--- config.mk ---
export PLATFORM = asap7
export DESIGN_NAME = prefix_adder_pipe_flat
export DESIGN_NICKNAME = d
export VERILOG_FILES = /design/src/rtl/prefix_adder_pipe_if.sv /design/src/rtl/prefix_adder_pipe.sv /design/src/flat_wrapper.sv
export SDC_FILE = /design/constraint.sdc
export NUM_CORES = 1
export LEC_CHECK = 0
export BUFFER_PORTS_ARGS = -buffer_cell BUFx2_ASAP7_75t_R
export CAP_MARGIN = 15
export CORE_ASPECT_RATIO = 0.7
export CORE_MARGIN = 1
export CORE_UTILIZATION = 34
export CORNER = BC
export CTS_CLUSTER_SIZE = 12
export DETAILED_ROUTE_END_ITERATION = 12
export HOLD_SLACK_MARGIN = 12.0
export PLACE_DENSITY = 0.53
export RECOVER_POWER = 100
export SYNTH_ARGS = -nofsm -noshare
export SYNTH_HDL_FRONTEND = slang
export SYNTH_SLANG_ARGS = --single-unit
--- constraint.sdc ---
# times in ps, capacitances in fF
create_clock -name clk -period 245 [get_ports clk]
set_clock_uncertainty 5 [all_clocks]
set_input_delay 24.5 -clock clk [delete_from_list [all_inputs] [get_ports clk]]
set_output_delay 24.5 -clock clk [all_outputs]
set_load 2 [all_outputs]
--- src/rtl/prefix_adder_pipe_if.sv ---
// Operand/result bundle for prefix_adder_pipe.
// Handshake: a transfer happens on a rising edge where valid && ready are both 1.
// The sender holds its payload and valid steady until that edge, and ready never depends on valid.
interface prefix_adder_pipe_if #(
  parameter int WIDTH = 32
);
  logic             in_valid;
  logic             in_ready;
  logic [WIDTH-1:0] A;
  logic [WIDTH-1:0] B;
  logic [1:0]       op;
  logic             cin;
  logic             out_valid;
  logic             out_ready;
  logic [WIDTH-1:0] sum;
  logic             cout;
  logic             ovf;
  logic             zero;
  logic             neg;

  modport master (
    output in_valid, A, B, op, cin, out_ready,
    input  in_ready, out_valid, sum, cout, ovf, zero, neg
  );

  modport slave (
    input  in_valid, A, B, op, cin, out_ready,
    output in_ready, out_valid, sum, cout, ovf, zero, neg
  );
endinterface

--- src/rtl/prefix_adder_pipe.sv ---
// Three-stage pipelined add/sub with a Kogge-Stone carry tree and a global stall.
// S1: per-bit P/G, S2: group P/G out of the prefix tree, S3: sum and flags.
module prefix_adder_pipe #(
  parameter int WIDTH = 32
) (
  input logic                clk,
  input logic                reset_n,
  prefix_adder_pipe_if.slave bus
);
  localparam int LEVELS = $clog2(WIDTH);

  if (WIDTH < 8 || WIDTH > 64 || (WIDTH & (WIDTH - 1)) != 0) begin : g_bad_width
    $error("prefix_adder_pipe: WIDTH must be a power of two from 8 to 64");
  end

  // Returns {group_g, group_p}; bit i covers bits i..0 once every span is applied.
  function automatic logic [2*WIDTH-1:0] prefix_tree(input logic [WIDTH-1:0] g_in,
                                                     input logic [WIDTH-1:0] p_in);
    logic [WIDTH-1:0] g, p, g_nx, p_nx;
    g = g_in;
    p = p_in;
    for (int l = 0; l < LEVELS; l++) begin
      g_nx = g;
      p_nx = p;
      for (int i = (1 << l); i < WIDTH; i++) begin
        g_nx[i] = g[i] | (p[i] & g[i - (1 << l)]);
        p_nx[i] = p[i] & p[i - (1 << l)];
      end
      g = g_nx;
      p = p_nx;
    end
    return {g, p};
  endfunction

  logic             advance;
  logic             v1, v2, v3;
  logic [WIDTH-1:0] p1, g1;
  logic             c0_1, a_msb1, bx_msb1;
  logic [WIDTH-1:0] p2, gg2, pg2;
  logic             c0_2, a_msb2, bx_msb2;
  logic [WIDTH-1:0] sum3;
  logic             cout3, ovf3, zero3, neg3;

  logic [WIDTH-1:0] bx;
  logic             c0;
  logic [WIDTH-1:0] gg_nx, pg_nx;
  logic [WIDTH-1:0] carries;
  logic [WIDTH-1:0] sum_nx;
  logic             cout_nx;

  // op[0] selects subtraction; op[1] takes the carry from cin instead of op[0].
  assign bx = bus.op[0] ? ~bus.B : bus.B;
  assign c0 = bus.op[1] ? bus.cin : bus.op[0];

  assign {gg_nx, pg_nx} = prefix_tree(g1, p1);

  // Carry into bit i is the group generate of bits i-1..0 with c0 folded in.
  assign carries = {gg2[WIDTH-2:0] | (pg2[WIDTH-2:0] & {(WIDTH-1){c0_2}}), c0_2};
  assign sum_nx  = p2 ^ carries;
  assign cout_nx = gg2[WIDTH-1] | (pg2[WIDTH-1] & c0_2);

  assign advance      = !v3 || bus.out_ready;
  assign bus.in_ready = advance;

  always_ff @(posedge clk or negedge reset_n) begin
    if (!reset_n) begin
      v1      <= 1'b0;
      v2      <= 1'b0;
      v3      <= 1'b0;
      p1      <= '0;
      g1      <= '0;
      c0_1    <= 1'b0;
      a_msb1  <= 1'b0;
      bx_msb1 <= 1'b0;
      p2      <= '0;
      gg2     <= '0;
      pg2     <= '0;
      c0_2    <= 1'b0;
      a_msb2  <= 1'b0;
      bx_msb2 <= 1'b0;
      sum3    <= '0;
      cout3   <= 1'b0;
      ovf3    <= 1'b0;
      zero3   <= 1'b0;
      neg3    <= 1'b0;
    end else if (advance) begin
      v1      <= bus.in_valid;
      p1      <= bus.A ^ bx;
      g1      <= bus.A & bx;
      c0_1    <= c0;
      a_msb1  <= bus.A[WIDTH-1];
      bx_msb1 <= bx[WIDTH-1];

      v2      <= v1;
      p2      <= p1;
      gg2     <= gg_nx;
      pg2     <= pg_nx;
      c0_2    <= c0_1;
      a_msb2  <= a_msb1;
      bx_msb2 <= bx_msb1;

      v3      <= v2;
      sum3    <= sum_nx;
      cout3   <= cout_nx;
      ovf3    <= (a_msb2 == bx_msb2) && (sum_nx[WIDTH-1] != a_msb2);
      zero3   <= (sum_nx == '0);
      neg3    <= sum_nx[WIDTH-1];
    end
  end

  assign bus.out_valid = v3;
  assign bus.sum       = sum3;
  assign bus.cout      = cout3;
  assign bus.ovf       = ovf3;
  assign bus.zero      = zero3;
  assign bus.neg       = neg3;
endmodule

--- src/flat_wrapper.sv ---
// flat-port wrapper written by rule: the top's interface ports become plain ports
module prefix_adder_pipe_flat 
#(
  parameter int WIDTH = 32
)
  (clk, reset_n, bus_in_valid, bus_A, bus_B, bus_op, bus_cin, bus_out_ready, bus_in_ready, bus_out_valid, bus_sum, bus_cout, bus_ovf, bus_zero, bus_neg);
  prefix_adder_pipe_if #(.WIDTH(WIDTH)) bus_i ();
  input logic clk;
  input logic reset_n;
  input wire logic [$bits(bus_i.in_valid)-1:0] bus_in_valid;
  input wire logic [$bits(bus_i.A)-1:0] bus_A;
  input wire logic [$bits(bus_i.B)-1:0] bus_B;
  input wire logic [$bits(bus_i.op)-1:0] bus_op;
  input wire logic [$bits(bus_i.cin)-1:0] bus_cin;
  input wire logic [$bits(bus_i.out_ready)-1:0] bus_out_ready;
  output wire logic [$bits(bus_i.in_ready)-1:0] bus_in_ready;
  output wire logic [$bits(bus_i.out_valid)-1:0] bus_out_valid;
  output wire logic [$bits(bus_i.sum)-1:0] bus_sum;
  output wire logic [$bits(bus_i.cout)-1:0] bus_cout;
  output wire logic [$bits(bus_i.ovf)-1:0] bus_ovf;
  output wire logic [$bits(bus_i.zero)-1:0] bus_zero;
  output wire logic [$bits(bus_i.neg)-1:0] bus_neg;
  assign bus_i.in_valid = bus_in_valid;
  assign bus_i.A = bus_A;
  assign bus_i.B = bus_B;
  assign bus_i.op = bus_op;
  assign bus_i.cin = bus_cin;
  assign bus_i.out_ready = bus_out_ready;
  assign bus_in_ready = bus_i.in_ready;
  assign bus_out_valid = bus_i.out_valid;
  assign bus_sum = bus_i.sum;
  assign bus_cout = bus_i.cout;
  assign bus_ovf = bus_i.ovf;
  assign bus_zero = bus_i.zero;
  assign bus_neg = bus_i.neg;
  prefix_adder_pipe #(.WIDTH(WIDTH)) u_core (.clk(clk), .reset_n(reset_n), .bus(bus_i));
endmodule
== Word level (Yosys, flattened, before mapping) ==
Index checks and enable logic that the tools add are counted.
Cells by class
  mux-type cells: 2
  bitwise logic cells: 395
  reduce and logical (&&, ||, !) cells: 4
  eq/ne operators: 2
Operators by type and width (number)
  1-bit AND: 259
  1-bit OR: 130
  32-bit bitwise XOR: 2
  32-bit AND: 1
  32-bit zero test: 1
  32-bit two-way mux: 1
  32-bit NOT: 1
  31-bit AND: 1
  31-bit OR: 1
  1-bit == test: 1
  1-bit logical AND: 1
  1-bit zero test: 1
  1-bit logical OR: 1
  1-bit two-way mux: 1
  1-bit != test: 1
Word-level totals
  input bits: 71
  output and inout bits: 38
  bits in registers: 205

== Depth between registers and ports, before layout ==
Gate-level depths: netlist (run 1).
  depth in word-level cells: 10
  gate-level depth with buffers: 7

== Worst setup path before layout (run 1) ==
No wires, ideal clock.
  path kind: flip-flop to flip-flop
  from: reg u_core.p1[3]
  to: reg u_core.pg2[29]
  buffers on the path: 1
  setup time: 15.6 ps
  period minus slack after synthesis: 236.9 ps
  path slack: 8.1 ps
  arrival time: 216.2 ps
  cell stages (with the launch flop): 8
  cell sequence: DFFASRHQNx1 -> BUFx6f -> OR4x1 -> OR3x2 -> OR3x2 -> OR3x2 -> OR3x2 -> OAI22x1
Between the ends
  longest elaborated chain between the ends: 5
Ends and longest elaborated chain
  from (decl): line prefix_adder_pipe.sv:37  | logic [WIDTH-1:0] p1, g1;
  from (signal assigned): line prefix_adder_pipe.sv:88  | p1 <= bus.A ^ bx;
  1-bit AND (5 in a row): line prefix_adder_pipe.sv:27  | p_nx[i] = p[i] & p[i - (1 << l)];
  to (signal assigned): line prefix_adder_pipe.sv:97  | pg2 <= pg_nx;
  to (decl): line prefix_adder_pipe.sv:39  | logic [WIDTH-1:0] p2, gg2, pg2;
No other way between the ends.
A chain may end at the register's enable or synchronous reset.

== Worst setup path in the final report (run 1) ==
  from: reg u_core.v3 (netlist: u_core.bus.out_valid)
  to: reg u_core.pg2[29]
Between the ends
  longest elaborated chain between the ends: 2
Ends and longest elaborated chain
  from (decl): line prefix_adder_pipe.sv:36  | logic v1, v2, v3;
  from (signal assigned): line prefix_adder_pipe.sv:102  | v3 <= v2;
  1-bit zero test: line prefix_adder_pipe.sv:62  | assign advance = !v3 || bus.out_ready;
  1-bit logical OR: line prefix_adder_pipe.sv:62
No other way between the ends.

==> summary.md, run 1 <==
| Metric | Value |
|---|---|
| FF-to-FF Start | u_core.bus.out_valid |
| WL/cell | 2.21 µm |
| Seq/Total Area, Yosys | 47.5% |
| H-tree Lvls | 1 |
| ANT cells | 0 |
| Count leader, synth | DFFASRHQNx1 |
| Routed WL | 3950 µm |
| Vias | 12000 |
| CP Data Required Time | 289 ps |
| Fin. max-slew vios | 0 |
| Yosys top cell area share | 47.5% |
| R2R depth | 7 |
| Nets@finish | 1691 |
| Core Region | 471 µm² |
| I/O Pins | 109 |
| DIE AREA | 569 µm² |
| Period utilization | 99.6% |
| Clock root buffer master | BUFx8 |
| DR WL M4 | 320 µm |
| Highest clock rate | 4.10 GHz |
| Detail Route M3 WL | 1640 µm |
| Worst VDD drop | 0.0104 V |
| Core Util, Final | 44.3% |
| Worst slew margin | 21.4% |
| Status | completed |
| Vias per inst | 6.69 |
| Hold Path Depth | 6 |
| Dominant synthesized flop cell | DFFASRHQNx1 |
| Flop and latch count out of synthesis | 203 |
| Top post-synthesis cells by area | DFFASRHQNx1 47%, OA21x2 10%, XOR2x2 6.9%, NAND2x1 4.2%, AOI21x1 4.0% |
| Setup TNS | 0 ps |
| First-pass GRT wire length | 5950 µm |
| GR peak layer | M2 |
| GR Util M3 | 13.6% |
| Setup crit start kind | flop |
| Port Buffers | 108 |
| First-pass detailed-route iteration total | 4 |
| Hold worst-path end | u_core.v1 |
| DRT iter0 DRCs | 227 |
| Post-synth cell types | 35 |
| Clock buffer count from CTS | 20 |
| Reg2Reg Capture Point | u_core.pg2[29] |
| Post-Syn Instances | 1059 |
| Initial core utilization | 34.4% |
| CP Max Fanout | 5 |
| Largest net degree at the start of global routing | 162 |
| Hold_sp | bus_in_valid |
| Total GRT Usage | 8.19% |
| Setup WS post-layout | 0.981 ps |
| Vias in the first global route | 10700 |
| Post-synth top cells | 203 x DFFASRHQNx1, 162 x OA21x2, 86 x INVx1 |
| Cell Area, Synth | 162 µm² |
| WL M2 | 1890 µm |
| Dpl ws | 21.0 ps |
| Worst-Margin Slew | 252 ps |
| Clk slew on worst S/H paths | 9 ps |
| Maxcap violations | 0 |
| Num rows | 67 |
| Register-to-register setup slack | 1 ps |
| Data arrival at the endpoint of the critical path | 288 ps |
| WHS | 13.9 ps |
| Total grt overflow | 0 |
| GP Congestion | 0.569 |
| Final Non-Filler Cells | 1788 |
| Leakage | 109 nW |
| TritonCTS clock tree | done |
| Drt drc | 0 |
| Min-delay worst type | in2reg |
| M4 GRT Util | 1.95% |
| DP HPWL | 2800 µm |
| Die height | 20.3 µm |
| Power density over the cells | 28000 mW/mm² |
| Async S/R FF share, synth | 100% |
| Critical path capture point type | flop |
| Chip Width | 28.1 µm |
| DP Cell Count | 1512 |
| Area Overhead vs Synth | 28.7% |
| Longest Clk Path Bufs | 3 |
| Worst-Skew Late Latency | 68 ps |
| # clock sinks | 203 |
| Worst Path Class, Setup | reg2reg |
| Min Tclk post-route | 244 ps |
| Synth Warn # | 1 |
| Synth Area per Inst | 0.153 µm² |
| Cell type with the largest total area after synthesis | DFFASRHQNx1 |
| Share of layout cells above drive strength 1 | 49.4% |
| Antenna Nets Post-Route | 0 |
| Final Hold Violating Endpoints | 0 |
| RSZ-0062 raised after global routing | true |
| Final setup vio count | 0 |
| Grt M2 use | 23.5% |
logic make-up (layout without fill, tap and decap cells):
group / Yosys count / count (layout) / share of synthesized area, %
buffers and inverters: 155 / 514 / 5.61
AND/OR/NAND/NOR: 261 / 261 / 14.4
XOR/XNOR: 97 / 97 / 9.60
other: 1 / 203 / 0.0270
AO/OA/AOI/OAI: 342 / 342 / 22.9
flip-flops: 203 / 203 / 47.5
stage by stage:
step	instance area [µm²]	total power, mW
after floorplan	171	3.99
after CTS	208	5.84
after global routing	209	6.04
after global placement	183	4.49
after detailed placement	183	4.50
final	209	5.85
worst max path at each step:
stage / from / endpoint / slack (ps) / depth (start not counted)
after global placement: u_core.p1[3] / u_core.pg2[29] / 22 / 6
final: u_core.bus.out_valid / u_core.pg2[29] / 1 / 7
after global routing: u_core.bus.out_valid / u_core.pg2[29] / -4 / 7
after detailed placement: u_core.p1[2] / u_core.pg2[29] / 21 / 6
after CTS: u_core.bus.out_valid / bus_in_ready / 2 / 4
after floorplan: u_core.p1[3] / u_core.pg2[29] / 8 / 7
registers in the layout (all words and copies together), names as in the netlist:
| register | count |
|---|---|
| u_core.bus.neg | 1 |
| u_core.bus.zero | 1 |
| u_core.g1 | 32 |
| u_core.p1 | 32 |
| u_core.bus.ovf | 1 |
| u_core.v1 | 1 |
| u_core.bus.cout | 1 |
| u_core.bx_msb2 | 1 |
| u_core.bus.out_valid | 1 |
| u_core.a_msb2 | 1 |
| u_core.a_msb1 | 1 |
| u_core.bus.sum | 31 |
| u_core.v2 | 1 |
| u_core.c0_2 | 1 |
| u_core.gg2 | 32 |
| u_core.p2 | 31 |
| u_core.pg2 | 32 |
| u_core.bx_msb1 | 1 |
| u_core.c0_1 | 1 |
power by group:
group	leakage (nW)	internal [mW]	switching, mW
clock	6.25	0.701	0.495
combinational	78.8	1.43	1.25
sequential	23.5	1.66	0.314
total	109	3.79	2.06
area by class of cell:
cell class / count / area, µm²
Multi-Input combinational cell: 700 / 76.1
Tie cell: 203 / 8.88
Clock inverter: 1 / 0.379
Clock buffer: 21 / 6.05
Sequential cell: 203 / 77.0
Tap cell: 168 / 4.90
Timing Repair Buffer: 406 / 31.5
Fill cell: 2403 / 262
Inverter: 86 / 3.82
timing repair:
action / CTS / global route
hold endpoints to repair: 167 / 0
setup buffers: 0 / 8
hold buffers: 245 / 0
gates resized for setup: 6 / 7
setup endpoints to repair: 1 / 17
pin swaps: 0 / 4
cloned: 0 / 1
cells in the final DEF (no fill, tap or decap), types with 2 or more instances in the layout:
master and n:
NOR2x1 14, NAND2x1 76, OA22x2 2, TIEHIx1 203, OAI22x1 14, AOI211x1 2, AOI21x1 55, OA21x2 162
OR2x2 30, NOR3x1 2, AO32x1 2, DFFASRHQNx1 203, BUFx16f 18, BUFx6f 7, BUFx2 358, OR3x1 26
AO221x1 2, AO21x1 52, BUFx8 3, OR3x2 6, INVx1 85, BUFx3 39, AOI22x1 3, OA211x2 17
OA33x2 3, OR4x1 13, XOR2x2 70, XNOR2x2 27, AND2x2 49, AND3x1 36, AND4x1 5, OAI21x1 26
worst max-delay path, stage by stage, from the launching register on:
cell and delay (ps):
DFFASRHQNx1 48, NOR2x2 24, BUFx3 20, OR3x2 26
OR3x2 29, OR3x2 30, OR3x2 29, OAI22x1 12
layer usage:
layer,up-vias,part of all wire [%]
M1,4446,-
M2,6803,48
M3,625,41
M4,92,8.1
M5,2,2.6
M6,0,0
M7,-,0
(Power assumes the default switching activity.)
==> inputs of run 2 (changes only) <==
--- a/config.mk
+++ b/config.mk
@@ -5,7 +5,7 @@
 export SDC_FILE = /design/constraint.sdc
 export NUM_CORES = 1
 export LEC_CHECK = 0
-export BUFFER_PORTS_ARGS = -buffer_cell BUFx2_ASAP7_75t_R
+export BUFFER_PORTS_ARGS = -buffer_cell BUFx4_ASAP7_75t_R
 export CAP_MARGIN = 15
 export CORE_ASPECT_RATIO = 0.7
 export CORE_MARGIN = 1
==> run 2 against run 1 <==
  * Combinational power is essentially flat
  * Die area did not move
  * Via count decreased by 2.7%
  * Power rose by 0.67%
  * Core utilization decreased by 0.21 points
  * Fmax rose by 2.5%
  * Clock power hardly changed
  * Wire length shrank 3.3%
  * Sequential power about the same
  * Final area decreased by 0.47%
  * Hold slack improved by 0.11 ps
  * Register-to-register slack gained 6 ps
==> summary.md, run 2 (synthesis gave the netlist of run 1 again) <==
| Metric | Value |
|---|---|
| Share of layout cells above drive strength 1 | 48.0% |
| # clock sinks | 203 |
| Critical path capture point type | flop |
| DP Cell Count | 1520 |
| Core Region | 471 µm² |
| Min Tclk post-route | 238 ps |
| Chip Width | 28.1 µm |
| Slowest stage delay, CP | 48 ps |
| Maxcap violations | 0 |
| DP HPWL | 2820 µm |
| Grt M2 use | 23.2% |
| First-pass GRT wire length | 5930 µm |
| Routed WL | 3820 µm |
| Total grt overflow | 0 |
| RSZ-0062 raised after global routing | false |
| Vias | 11600 |
| Die height | 20.3 µm |
| Most numerous cell on the critical path | OR3x2 |
| Setup TNS | 0 ps |
| # fillers | 2509 |
| Data arrival at the endpoint of the critical path | 282 ps |
| Clk slew on worst S/H paths | 10 ps |
| Largest net degree at the start of global routing | 64 |
| Worst slew margin | 29.0% |
| Highest clock rate | 4.20 GHz |
| ANT cells | 0 |
| GP Congestion | 0.576 |
| Final setup vio count | 0 |
| Setup crit start kind | flop |
| GR Util M3 | 13.8% |
| First-pass detailed-route iteration total | 4 |
| Worst VDD drop | 0.0113 V |
| Critical Path Slowest Stage Cell | DFFASRHQNx1 |
| Nets@finish | 1654 |
| M4 GRT Util | 1.98% |
| Area Overhead vs Synth | 28.1% |
| Fin area | 208 µm² |
| Worst-Margin Slew | 227 ps |
| Vias in the first global route | 10700 |
| Final Non-Filler Cells | 1751 |
| Status | completed |
| Clock buffer count from CTS | 20 |
| CP Max Fanout | 7 |
| WL/cell | 2.18 µm |
| Commonest non-fill, non-tap cells in the layout | 235 x BUFx2, 203 x DFFASRHQNx1, 203 x TIEHIx1, 162 x OA21x2, 106 x BUFx4 |
| I/O Pins | 109 |
| Cell chain of the critical path | NOR2x2 > BUFx4f > OR3x2 > OR3x2 > OR3x2 > OR3x2 > OAI22x1 |
| Commonest non-fill, non-tap cell in the layout | BUFx2 |
| Clock root buffer master | BUFx8 |
| Period utilization | 97.2% |
| Antenna Nets Post-Route | 0 |
| H-tree Lvls | 1 |
| Drt drc | 0 |
| Initial core utilization | 34.4% |
| Longest Clk Path Bufs | 3 |
| GR peak layer | M2 |
| DRT iter0 DRCs | 239 |
| CP Data Required Time | 288 ps |
| Port Buffers | 108 |
| Total GRT Usage | 8.14% |
| Power density over the cells | 28400 mW/mm² |
| Placed cell area | 187 µm² |
| Min-delay worst type | in2reg |
| Fin. max-slew vios | 0 |
| DIE AREA | 569 µm² |
| Final Hold Violating Endpoints | 0 |
| Worst-Skew Late Latency | 67 ps |
| Leakage | 109 nW |
| Tot Pwr | 5.89 mW |
| Vias per inst | 6.65 |
| Num rows | 67 |
| TritonCTS clock tree | done |
| Worst Path Class, Setup | reg2reg |
==> run 2: critical path: cells and delay by family, from the launching register on <==
family | cells | cell delay [ps]
AND/OR/NAND/NOR | 5 | 133
flip-flops | 1 | 48
buffers and inverters | 1 | 19
AO/OA/AOI/OAI | 1 | 12
==> run 2: routing by layer <==
layer | wire (µm) | vias to the layer above
M7 | 0 | -
M6 | 0 | 0
M5 | 91 | 0
M4 | 297 | 92
M3 | 1600 | 533
M2 | 1830 | 6645
M1 | - | 4372
==> run 2: final cells by class <==
| class | instances | area [µm²] | share of cell area, % |
|---|---|---|---|
| clock buffer | 22 | 6.37 | 3.07 |
| inverter | 86 | 3.82 | 1.84 |
| multi-input combinational | 700 | 76.0 | 36.6 |
| sequential | 203 | 77.0 | 37.1 |
| tap | 168 | 4.90 | 2.36 |
| tie | 203 | 8.88 | 4.28 |
| timing repair buffer | 369 | 30.7 | 14.8 |
==> run 2: final timing paths <==
| check | cells past startpoint | slack [ps] | startpoint | endpoint |
|---|---|---|---|---|
| worst max-delay path | 7 | 7 | u_core.bus.out_valid | u_core.pg2[29] |
| worst min-delay path | 5 | 14 | bus_A[10] | u_core.p1[10] |
| worst max register to register | 7 | 7 | u_core.bus.out_valid | u_core.pg2[29] |
| worst min register to register | 1 | 33 | u_core.pg2[8] | u_core.pg2[8] |
| max in group asynchronous | 5 | 127 | reset_n | u_core.p1[7] |
| min in group asynchronous | 5 | 19 | reset_n | u_core.p1[26] |
==> run 2: repair_timing <==
action / 4_1_cts / 5_1_grt
setup endpoints to repair: 1 / 10
endpoints found under the hold margin: 133 / 0
pin swaps: 1 / 1
setup buffers: 1 / 3
hold buffers: 207 / 0
resized for setup: 2 / 4
==> run 2: through the flow <==
stage / util (%) / hold WS, ps / setup WS, ps
finish: 44.1 / 14.0 / 6.86
global route: 44.1 / 12.2 / 1.29
CTS: 44.2 / 12.1 / 0.245
detailed placement: 39.7 / 32.6 / 14.4
global placement: 39.7 / 32.5 / 16.1
floorplan: - / 2.60 / 8.12
==> run 2: where the power goes <==
part	internal, mW	switching, mW
registers	1.66	0.315
clock network	0.728	0.480
logic	1.48	1.23
total	3.86	2.02
==> inputs of run 3 (changes only) <==
--- a/config.mk
+++ b/config.mk
@@ -5,6 +5,7 @@
 export SDC_FILE = /design/constraint.sdc
 export NUM_CORES = 1
 export LEC_CHECK = 0
+export ABC_AREA = 1
 export BUFFER_PORTS_ARGS = -buffer_cell BUFx4_ASAP7_75t_R
 export CAP_MARGIN = 15
 export CORE_ASPECT_RATIO = 0.7
==> run 3 against run 2 <==
  * Global-route usage shrank 0.055 points
  * Sequential power grew 9.6%
  * Area after synthesis grew 4.2%
  * Fmax grew 1.2%
  * Flip-flop and latch count is the same
  * Hold slack gained 3.7 ps
  * Final cell count grew 7.5%
  * Die area grew 3.9%
  * First-iteration DRC count shrank 17%
  * Sequential share of layout area shrank 0.99 points
  * Combinational power grew 13%
  * Critical endpoint is now u_core.p1[20]
  * Largest cell class is now multi-input gates
==> summary.md, run 3 <==
| Metric | Value |
|---|---|
| Status | completed |
| RSZ-0062 raised after global routing | false |
| Vias in the first global route | 11100 |
| Cell Area, Synth | 169 µm² |
| Final setup vio count | 0 |
| Hold_sp | bus_A[12] |
| Worst-Margin Slew | 157 ps |
| Clock buffer count from CTS | 20 |
| WL M2 | 1870 µm |
| CP Data Required Time | 290 ps |
| Worst-Skew Late Latency | 67 ps |
| DRT iter0 DRCs | 198 |
| DR WL M4 | 288 µm |
| FF+latch area | 77.0 µm² |
| TritonCTS clock tree | done |
| Port Buffers | 108 |
| Commonest non-fill, non-tap cell in the layout | BUFx2 |
| Count leader, synth | DFFASRHQNx1 |
| # clock sinks | 203 |
| Worst slew margin | 50.9% |
| Post-synth top cells | 203 x DFFASRHQNx1, 164 x INVx1, 158 x NOR2x1 |
| Nets@finish | 1782 |
| Largest net degree at the start of global routing | 40 |
| Async S/R FF share, synth | 100% |
| Drt drc | 0 |
| Die height | 20.6 µm |
| First-pass GRT wire length | 6100 µm |
| Setup crit start kind | flop |
| WL/cell | 2.10 µm |
| Top post-synthesis cells by area | DFFASRHQNx1 46%, NOR2x1 8.2%, OAI21x1 6.8%, AO21x1 6.8%, XOR2x2 6.0% |
| Commonest non-fill, non-tap cells in the layout | 250 x BUFx2, 203 x DFFASRHQNx1, 203 x TIEHIx1, 164 x INVx1, 157 x NOR2x1 |
| CP Max Fanout | 34 |
| H-tree Lvls | 1 |
| DP HPWL | 2860 µm |
| Chip Width | 28.6 µm |
| Clk slew on worst S/H paths | 10 ps |
| Dpl ws | 36.4 ps |
| Seq/Total Area, Yosys | 45.6% |
| Clock root buffer master | BUFx8 |
| Post-synth cell types | 30 |
| Setup WS post-layout | 9.61 ps |
| Maxcap violations | 0 |
| Min Tclk post-route | 235 ps |
| Highest clock rate | 4.25 GHz |
| First-pass detailed-route iteration total | 4 |
| Multi-input logic area | 78.8 µm² |
| Critical path capture point type | flop |
| I/O Pins | 109 |
| Post-Syn Instances | 1184 |
| Power density over the cells | 30200 mW/mm² |
| Vias | 12100 |
| # fillers | 2569 |
| Worst VDD drop | 0.00918 V |
| Antenna Nets Post-Route | 0 |
| Core Region | 488 µm² |
| Dominant synthesized flop cell | DFFASRHQNx1 |
| Area Overhead vs Synth | 26.3% |
| Num rows | 68 |
| Final Non-Filler Cells | 1882 |
| Synth Area per Inst | 0.143 µm² |
| Yosys top cell area share | 45.6% |
| DIE AREA | 591 µm² |
| Hold worst-path end | u_core.p1[12] |
| Reg2Reg Capture Point | u_core.p1[20] |
| Total grt overflow | 0 |
| Period utilization | 96.1% |
| Leakage | 102 nW |
| Worst Path Class, Setup | reg2reg |
| Detail Route M3 WL | 1690 µm |
| Setup TNS | 0 ps |
| Final Hold Violating Endpoints | 0 |
| Register-to-register setup slack | 10 ps |
| Max Used Layer | M5 |
| Hold Path Depth | 6 |
| Share of layout cells above drive strength 1 | 34.1% |
| Fin. max-slew vios | 0 |
| Min-delay worst type | in2reg |
| R2R depth | 7 |
| Routed WL | 3960 µm |
| ANT cells | 0 |
| Flop and latch count out of synthesis | 203 |
| Vias per inst | 6.41 |
| FF-to-FF Start | u_core.bus.out_valid |
| GP Congestion | 0.574 |
| Initial core utilization | 34.6% |
| DP Cell Count | 1627 |
| Cell type with the largest total area after synthesis | DFFASRHQNx1 |
| Longest Clk Path Bufs | 3 |
| Synth Warn # | 1 |
| Data arrival at the endpoint of the critical path | 281 ps |
| Total GRT Usage | 8.08% |
==> run 3: cell type report <==
type                            count  share of cell area, %
Clock buffer                       22                   2.99
Inverter                          165                   3.45
Multi-Input combinational cell    753                   36.9
Sequential cell                   203                   36.1
Tap cell                          171                   2.34
Tie cell                          203                   4.16
Timing Repair Buffer              364                   14.0
Timing Repair inverter              1                 0.0273
==> run 3: timing repair <==
action | 4_1_cts | 5_1_grt
setup buffers | 0 | 0
gates cloned | 1 | 0
endpoints found under the hold margin | 117 | 1
hold buffers | 232 | 1
endpoints found under the setup margin | 1 | 2
gates resized for setup | 5 | 1
==> run 3: kinds of logic after synthesis <==
logic type,after synthesis,share of synthesized area [%]
other cells,1,0.0259
simple gates,318,16.8
flops,203,45.6
compound gates,371,23.7
xor+xnor,64,6.08
buf+inv,227,7.80
==> run 3: worst max-delay path, cell delays in order, from the launching register on <==
cell and delay [ps]:
DFFASRHQNx1 47, NOR2x2 14, BUFx4f 24, BUFx3 32, AO21x1 28, BUFx2 16
OAI22x1 8, BUFx2 17
==> run 3: worst max-delay path by stage <==
stage | start | to | slack, ps | cells past startpoint
2_1_floorplan | u_core.p1[13] | u_core.gg2[25] | 65 | 8
3_3_place_gp | u_core.bus.out_valid | u_core.gg2[22] | 36 | 6
3_5_place_dp | u_core.bus.out_valid | u_core.gg2[22] | 36 | 6
4_1_cts | u_core.bus.out_valid | bus_in_ready | 6 | 4
5_1_grt | u_core.bus.out_valid | bus_in_ready | 6 | 4
6_report | u_core.bus.out_valid | u_core.p1[20] | 10 | 7
==> run 3: layer usage <==
layer / up-vias / global-route usage, %
M1: 4616 / -
M2: 6835 / 22.3
M3: 520 / 14.2
M4: 91 / 1.93
M5: 0 / 1.43
M6: 0 / 0
M7: - / 0
==> run 3: stage by stage <==
step	power, mW	util, %	hold WS (ps)	instance area, µm²
detailed placement	5.11	39.1	34.9	191
global route	6.68	43.7	14.9	213
finish	6.44	43.7	17.7	213
global placement	5.09	39.1	34.4	191
CTS	6.49	43.9	12.4	214
floorplan	4.54	-	2.60	178
==> run 3: where the power goes <==
part	internal, mW	switching, mW	total, mW
clock network	0.728	0.484	1.21
logic	1.45	1.62	3.07
registers	1.77	0.388	2.16
